### src/rtl/hs_toggle_rx.sv
// hs_toggle_rx: responder end of a two-phase toggle req/ack handshake.
// Synchronizes req_tgl, captures req_data, presents it valid/ready, acks by toggle.
//
// Ports:
//   clk        receiving-domain clock
//   rst_n      asynchronous active-low reset
//   req_tgl    request toggle from the initiator (foreign domain)
//   req_data   request payload, held stable by the initiator until ack
//   ack_tgl    acknowledge toggle, driven straight from a flop
//   out_valid  captured payload available
//   out_data   captured payload, stable while out_valid
//   out_ready  consumer accepts on out_valid && out_ready
//   err_proto  sticky: initiator toggled again before seeing its ack
//   xfer_cnt   completed transfers, wraps
`timescale 1ns/1ps

module hs_toggle_rx #(
    parameter int DW          = 8,
    parameter int SYNC_STAGES = 2,
    parameter int CNT_W       = 16
) (
    input  logic             clk,
    input  logic             rst_n,
    input  logic             req_tgl,
    input  logic [DW-1:0]    req_data,
    output logic             ack_tgl,
    output logic             out_valid,
    output logic [DW-1:0]    out_data,
    input  logic             out_ready,
    output logic             err_proto,
    output logic [CNT_W-1:0] xfer_cnt
);

    typedef enum logic {
        IDLE  = 1'b0,
        VALID = 1'b1
    } state_t;

    state_t state_q;
    state_t state_d;

    logic [SYNC_STAGES-1:0] sync_q;
    logic                   req_s;
    logic                   req_d;
    logic                   req_edge;

    logic [DW-1:0]    data_q;
    logic [DW-1:0]    data_d;
    logic             valid_q;
    logic             valid_d;
    logic             ack_q;
    logic             ack_d;
    logic             err_q;
    logic             err_d;
    logic [CNT_W-1:0] cnt_q;
    logic [CNT_W-1:0] cnt_d;

    // Bit 0 is the metastable capture flop; the last stage is req_s.
    always_ff @(posedge clk or negedge rst_n) begin
        if (!rst_n) begin
            sync_q <= '0;
            req_d  <= 1'b0;
        end else begin
            sync_q <= {sync_q[SYNC_STAGES-2:0], req_tgl};
            req_d  <= req_s;
        end
    end

    assign req_s    = sync_q[SYNC_STAGES-1];
    assign req_edge = req_s ^ req_d;

    always_ff @(posedge clk or negedge rst_n) begin
        if (!rst_n) begin
            state_q <= IDLE;
            data_q  <= '0;
            valid_q <= 1'b0;
            ack_q   <= 1'b0;
            err_q   <= 1'b0;
            cnt_q   <= '0;
        end else begin
            state_q <= state_d;
            data_q  <= data_d;
            valid_q <= valid_d;
            ack_q   <= ack_d;
            err_q   <= err_d;
            cnt_q   <= cnt_d;
        end
    end

    // An edge seen in VALID is never queued: it only raises err_proto,
    // even when the same edge coincides with the acceptance, since the
    // initiator cannot yet have observed the ack it is answering.
    always_comb begin
        state_d = state_q;
        data_d  = data_q;
        valid_d = valid_q;
        ack_d   = ack_q;
        err_d   = err_q;
        cnt_d   = cnt_q;
        unique case (state_q)
            IDLE: begin
                if (req_edge) begin
                    data_d  = req_data;
                    valid_d = 1'b1;
                    state_d = VALID;
                end
            end
            VALID: begin
                if (req_edge) begin
                    err_d = 1'b1;
                end
                if (out_ready) begin
                    valid_d = 1'b0;
                    ack_d   = ~ack_q;
                    cnt_d   = cnt_q + CNT_W'(1);
                    state_d = IDLE;
                end
            end
            default: begin
                state_d = IDLE;
            end
        endcase
    end

    assign ack_tgl   = ack_q;
    assign out_valid = valid_q;
    assign out_data  = data_q;
    assign err_proto = err_q;
    assign xfer_cnt  = cnt_q;

endmodule

### config.mk
export PLATFORM = asap7
export DESIGN_NAME = hs_toggle_rx
export DESIGN_NICKNAME = d
export VERILOG_FILES = /design/src/rtl/hs_toggle_rx.sv
export SDC_FILE = /design/constraint.sdc
export NUM_CORES = 1
export LEC_CHECK = 0
export CORE_UTILIZATION = 55
export CORNER = TC
export DETAILED_ROUTE_END_ITERATION = 16
export DONT_BUFFER_PORTS = 1
export PLACE_DENSITY_LB_ADDON = 0.1
export SYNTH_ARGS = -nofsm -noshare
export SYNTH_HDL_FRONTEND = slang
export SYNTH_SLANG_ARGS = --single-unit
### constraint.sdc
# times in ps, capacitances in fF
create_clock -name clk -period 390 [get_ports clk]
set_input_delay 39 -clock clk [delete_from_list [all_inputs] [get_ports clk]]
set_output_delay 39 -clock clk [all_outputs]
set_load 0.5 [all_outputs]
# After elaboration in Yosys (flattened, before gate mapping)
# Index checks and enable logic that the tools add are counted.
# word_totals
regBits	31
inputBits	12
output_inout_bits	27
wordCells	24
# classes
n_addsub	1
n_eq_ne	2
mux	6
bitwise	3
reduce_logical	4
# op_table
operator	n
$add A16 B1 Y16 const B	1
$reduce_and A2 Y1	4
$mux W1	4
$ne A2 B2 Y1 const B	2
$pmux W1 S2	2
$not A1 Y1	2
$xor A1 B1 Y1	1

# Depth between registers and ports, before layout
# Gate-level depths: netlist (run 1).
# logic_depth
word_depth	3
ltp_mapped	5
depth_no_buf	4

# Least setup slack after synthesis (run 1)
# No wires, ideal clock.
# synth_path
path_type	register to register
startpoint	reg cnt_q[0], in the netlist xfer_cnt[0]
endpoint	reg cnt_q[12], in the netlist xfer_cnt[12]
setup_ps	24.8
arrival_ps	238.9
setup_slack_ps	126.3
stages_incl_launch_ff	5
synth_period_minus_slack_ps	263.7
cell_sequence	DFFASRHQNx1 -> OR4x1 -> OR5x1 -> OR5x1 -> XNOR2x1
# synth_via
elab_chain_len	1
# synth_lines
element	line	source
from (decl)	55	logic [CNT_W-1:0] cnt_q;
from (signal assigned)	86	cnt_q <= cnt_d;
$add A16 B1 Y16	115	cnt_d = cnt_q + CNT_W'(1);
# Every way passes these cells.
# A chain may end at the register's enable or synchronous reset.

# Final worst setup path (run 1)
# Same ends and word-level chain as after synthesis.

==> impl_metrics.tcl, run 1 <==
set metrics [dict create \
    outcome "completed" \
    ctsHtreeMaxLevel 2 \
    cts_buffers 5 \
    cts_buffer_depth 2 \
    synthDominantCellAreaShare 0.589 \
    combinationalPowerShare 0.267 \
    p_sw_frac 0.314 \
    vias 1227 \
    p_int_w 0.000200 \
    fin_util 0.678 \
    rr_endpoint "xfer_cnt[12]" \
    p_seq_frac 0.519 \
    synth_compound_area_frac 0.0657 \
    worstHoldEndpoint "out_valid" \
    num-fill-cells 195 \
    yosys-top-cells-area "DFFASRHQNx1, XNOR2x2, INVx1" \
    synth-simple-area-share 0.138 \
    areaGrowthSynthToFinish_pct 21.0 \
    start_util 0.561 \
    insertion_delay_ps 50 \
    die_w_um 8.02 \
    clockPowerShare 0.213 \
    dieArea_um2 64.4 \
    finalCritPeriodShare 0.707 \
    syn-instance-count 124 \
    cp-end-kind "flop" \
    wl_m3_um 149 \
    power.switching_w 0.0000914 \
    dr.first_iter.drc_count 10 \
    clock_sinks 31 \
    cp.arrival_ps 307 \
    min_from "out_ready" \
    num_rows 22 \
    grt_remaining_overflow 0 \
    synth_top_cell_by_area "DFFASRHQNx1" \
    critical_path_class "flop to flop" \
    drt_wl_total_um 321 \
    wl_per_cell_um 1.48 \
    worst_slew_pin_slew_ps 129 \
    period_needed_ps 276 \
    p_per_area_nw_per_um2 12100 \
    die_h_um 8.02 \
    min_path_cells 2 \
    synthAdderAreaFrac 0 \
    root_buffer "BUFx2" \
    postRouteAntennaNets 0 \
    min_path_type "primary input to flop" \
    slew_viol_final 0 \
    grt_usage 0.0660 \
    yosysSeqAreaShare 0.589 \
    vdd_drop_max_uv 3090 \
    io_pins 39 \
    grt_pass1_vias 1128 \
    synth_cell_type_count 19 \
    finalSetupTns_ps 0 \
    num-nets-final 184 \
    cp-start-kind "flop" \
    slew_headroom 0.596 \
    hpwlAfterDp_um 240 \
    post-place-ws_ps 115 \
    m2Wirelength_um 113 \
    grt_max_degree 32 \
    grt_pass1_wl_um 520 \
    gp_congestion 0.507 \
    r2r_setup_slack_ps 114 \
    worst-path-max-fanout 4 \
    hold_viol 0 \
    clk_pin_slew_ps 27 \
    required_ps 421 \
    synth-seq-cells 31 \
    setup_viol 0 \
    layout-drive-gt1-share 0.237 \
    ys_warn_count 1 \
    hold_slack_ps 5.84 \
    diodes 0 \
    max_clock_freq_mhz 3630 \
    leakagePower_nw 13.3 \
    synth-xor-area-share 0.130 \
    timing.rr.start "xfer_cnt[0]" \
    r2r_cells 4 \
    synth_comb_area_leader "simple AND/OR/NAND/NOR gates" \
    drt_first_pass_iters 2 \
    rsz0062_at_grt "no" \
    drc 0 \
    route.m4.wl_um 40 \
    syn_avg_cell_area_um2 0.161 \
    port_buffers 0 \
    viasPerCell 5.65 \
    cts_tree "done" \
    postLayoutSetupSlackWorst_ps 114 \
    coreArea_um2 35.6 \
    cts_resized 0 \
    multiInputGateArea_um2 6.66 \
    drv_cap 0 \
    syn-cell-area_um2 20.0 \
    ff_latch_area_um2 11.8 \
    skew_ps 4.23 \
]
==> how the worst max path moves through the flow <==
stage / cells after the start / start / endpoint
4_1_cts: 4 / xfer_cnt[0] / xfer_cnt[12]
5_1_grt: 4 / xfer_cnt[6] / xfer_cnt[15]
6_report: 4 / xfer_cnt[0] / xfer_cnt[12]
3_5_place_dp: 4 / xfer_cnt[0] / xfer_cnt[12]
2_1_floorplan: 4 / xfer_cnt[0] / xfer_cnt[12]
3_3_place_gp: 4 / xfer_cnt[6] / xfer_cnt[15]
==> power by group through the flow <==
stage	registers [W]	clock network, W	logic (W)
finish	0.000151	0.0000622	0.0000780
global route	0.000153	0.0000656	0.0000835
CTS	0.000151	0.0000634	0.0000787
detailed placement	0.000154	0	0.0000745
global placement	0.000153	0	0.0000738
floorplan	0.000149	0	0.0000700
==> cell families after synthesis <==
logic type             count (synthesis)
AO/OA/AOI/OAI                         14
XOR/XNOR                              16
buffers and inverters                 33
flip-flops                            31
other                                  1
AND/OR/NAND/NOR                       29
==> what timing repair did <==
action / 4_1_cts / 5_1_grt
endpoints found under the hold margin: 40 / 2
hold buffers: 11 / 2
setup buffers: 0 / 0
==> worst max-delay path, cell delays in order, from the launching register on <==
cell and delay (ps):
DFFASRHQNx1 76, OR4x1 47, OR5x1 62, OR5x1 57
XNOR2x1 15
==> cell usage in the layout (no fill, tap or decap) <==
| cell type | n |
|---|---|
| INVx1 | 31 |
| OR4x1 | 5 |
| NOR2x1 | 2 |
| OR2x2 | 1 |
| AO21x1 | 10 |
| AND3x1 | 7 |
| BUFx8 | 2 |
| XOR2x2 | 1 |
| OR3x1 | 4 |
| OR5x1 | 5 |
| TIEHIx1 | 31 |
| AND2x2 | 3 |
| NAND2x1 | 2 |
| OAI21x1 | 1 |
| XNOR2x1 | 2 |
| AOI21x1 | 1 |
| OA21x2 | 2 |
| DFFASRHQNx1 | 31 |
| XNOR2x2 | 13 |
| BUFx2 | 19 |
==> per-stage QoR <==
stage | instance area (µm²) | std cells | power [W]
CTS | 24.0 | 215 | 0.000293
global route | 24.1 | 217 | 0.000303
floorplan | 21.3 | 154 | 0.000219
finish | 24.1 | 217 | 0.000292
global placement | 22.4 | 196 | 0.000227
detailed placement | 22.4 | 196 | 0.000229
==> area by class of cell <==
| class | instances | share of cell area |
|---|---|---|
| Clock buffer | 8 | 0.0326 |
| Inverter | 31 | 0.0562 |
| Multi-Input combinational cell | 59 | 0.276 |
| Sequential cell | 31 | 0.487 |
| Tap cell | 44 | 0.0531 |
| Tie cell | 31 | 0.0562 |
| Timing Repair Buffer | 13 | 0.0393 |
==> layer usage <==
| metal | global-route usage | up-vias | part of all wire |
|---|---|---|---|
| M4 | 0.0409 | 28 | 0.12 |
| M5 | 0.0297 | 0 | 0.053 |
| M3 | 0.125 | 88 | 0.46 |
| M2 | 0.131 | 661 | 0.35 |
| M1 | - | 450 | - |
| M6 | 0 | 0 | 0 |
| M7 | 0 | - | 0 |
==> state kept, by name, indices dropped and copies added, names as in the netlist <==
name	count
out_valid	1
sync_q	2
xfer_cnt	16
ack_tgl	1
state_q	1
req_d	1
err_proto	1
out_data	8
==> synth_stat cells <==
master / instances
AND2x2: 3
AND3x1: 7
AO21x1: 10
AOI21x1: 1
BUFx2: 2
DFFASRHQNx1: 31
INVx1: 31
NAND2x1: 2
NOR2x1: 2
OA21x2: 2
OAI21x1: 1
OR2x2: 1
OR3x1: 4
OR4x1: 5
OR5x1: 5
TIEHIx1: 1
XNOR2x1: 2
XNOR2x2: 13
XOR2x2: 1
Power figures use the tool's default switching activity.
==> run 2: changes to the inputs <==
==> constraint.sdc (replaced) <==
# times in ps, capacitances in fF
create_clock -name clk -period 290 [get_ports clk]
set_input_delay 29 -clock clk [delete_from_list [all_inputs] [get_ports clk]]
set_output_delay 29 -clock clk [all_outputs]
set_load 0.5 [all_outputs]
==> run 2 against run 1 <==
  * Clock power increased by 28%
  * Fmax is 3.1% higher
  * First-iteration DRC count up 20%
  * Cell count is 4.1% higher
  * Critical path type unchanged
  * Largest cell class unchanged
==> impl_metrics.tcl, run 2 (same netlist as run 1, synthesis figures left out) <==
set metrics [dict create \
    outcome "completed" \
    clock_sinks 31 \
    hpwlAfterDp_um 239 \
    hold_buffers 16 \
    cp.depth 4 \
    layout_common_cells "INVx1, DFFASRHQNx1, TIEHIx1" \
    layout-drive-gt1-share 0.275 \
    grt_pass1_vias 1187 \
    vias 1241 \
    drc 0 \
    cts_resized 0 \
    dieArea_um2 64.4 \
    cp-start-kind "flop" \
    start_util 0.561 \
    grt_max_degree 32 \
    cts_tree "done" \
    crit_chain "OR4x1 > OR5x1 > OR4x1 > XNOR2x2" \
    viasPerCell 5.49 \
    die_w_um 8.02 \
    cp.arrival_ps 301 \
    worst_slew_pin_slew_ps 129 \
    top_usage_layer "M2" \
    postRouteAntennaNets 0 \
    hold_viol 0 \
    grt_usage 0.0672 \
    largest_reg_flops 16 \
    leakagePower_nw 14.0 \
    required_ps 324 \
    min_path_cells 3 \
    slew_viol_final 0 \
    min_path_type "primary input to flop" \
    cp-end-kind "flop" \
    num-nets-final 193 \
    r2r_cells 4 \
    critical_path_class "flop to flop" \
    diodes 0 \
    insertion_delay_ps 49 \
    post-place-ws_ps 24.9 \
    port_buffers 0 \
    wl_per_cell_um 1.45 \
    worst_path_most_repeated_cell "OR4x1" \
    crit_family "simple AND/OR/NAND/NOR gates" \
    layoutNonFillerInstCount 226 \
    r2r_setup_slack_ps 23 \
    period_needed_ps 267 \
    worst_path_max_delay_cell "DFFASRHQNx1" \
    cts_buffers 5 \
    critPathBufInv 0 \
    cts_buffer_depth 2 \
    die_h_um 8.02 \
    grt_pass1_wl_um 540 \
    cts_setup_buffers 0 \
    max_clock_freq_mhz 3740 \
    slew_headroom 0.597 \
    num_rows 22 \
    ctsHtreeMaxLevel 2 \
    drv_cap 0 \
    vdd_drop_max_uv 4280 \
    hold_slack_ps 7.01 \
    root_buffer "BUFx2" \
    finalCritPeriodShare 0.922 \
    power_w 0.000407 \
    grtUsagem2 0.141 \
    use_m3 0.123 \
    gp_congestion 0.519 \
    p_per_area_nw_per_um2 16400 \
    areaGrowthSynthToFinish_pct 24.3 \
    drt_wl_total_um 328 \
    skew_ps 3.43 \
    dr.first_iter.drc_count 12 \
    grt_remaining_overflow 0 \
    io_pins 39 \
    dp.cells 202 \
    setup_viol 0 \
    grt_util_m4 0.0334 \
    cpPeakStageDelay_ps 69 \
    rsz0062_at_grt "no" \
    drt_first_pass_iters 2 \
    coreArea_um2 35.6 \
    postLayoutSetupSlackWorst_ps 22.6 \
    clk_pin_slew_ps 28 \
    finalSetupTns_ps 0 \
    worst-path-max-fanout 4 \
]
[run 2: final cells by class]
class | instances | area (µm²)
Clock buffer | 8 | 0.714
Multi-Input combinational cell | 59 | 6.66
Tap cell | 44 | 1.28
Inverter | 31 | 1.36
Fill cell | 199 | 10.8
Sequential cell | 31 | 11.8
Timing Repair Buffer | 22 | 1.69
Tie cell | 31 | 1.36
[run 2: stage by stage]
| step | cell area [µm²] | util |
|---|---|---|
| after floorplan | 21.3 | - |
| after global placement | 22.9 | 0.644 |
| after detailed placement | 22.9 | 0.644 |
| after CTS | 24.8 | 0.697 |
| after global routing | 24.8 | 0.697 |
| final | 24.8 | 0.697 |
[run 2: worst min-delay path, delay by kind of cell]
family	cells	cell delay, ps
AND/OR/NAND/NOR	1	14
AO/OA/AOI/OAI	1	17
buffers and inverters	1	15
[run 2: path summary, 6_finish.rpt]
kind | start | end
max | xfer_cnt[1] | xfer_cnt[14]
min | req_data[1] | out_data[1]
max reg2reg | xfer_cnt[1] | xfer_cnt[14]
min reg2reg | sync_q[0] | sync_q[1]
max in group asynchronous | rst_n | xfer_cnt[8]
min in group asynchronous | rst_n | out_data[7]
[run 2: power by group]
| group | switching [W] | leakage, nW | internal, W |
|---|---|---|---|
| Combinational | 0.0000650 | 7.65 | 0.0000721 |
| Clock | 0.0000408 | 0.784 | 0.0000386 |
| Sequential | 0.0000223 | 5.56 | 0.000169 |
| Total | 0.000128 | 14.0 | 0.000279 |
[run 2: per-layer routing]
metal,wire (µm),vias to the layer above
M1,-,468
M2,120,671
M3,151,75
M4,33,27
M5,21,0
M6,0,0
M7,0,-
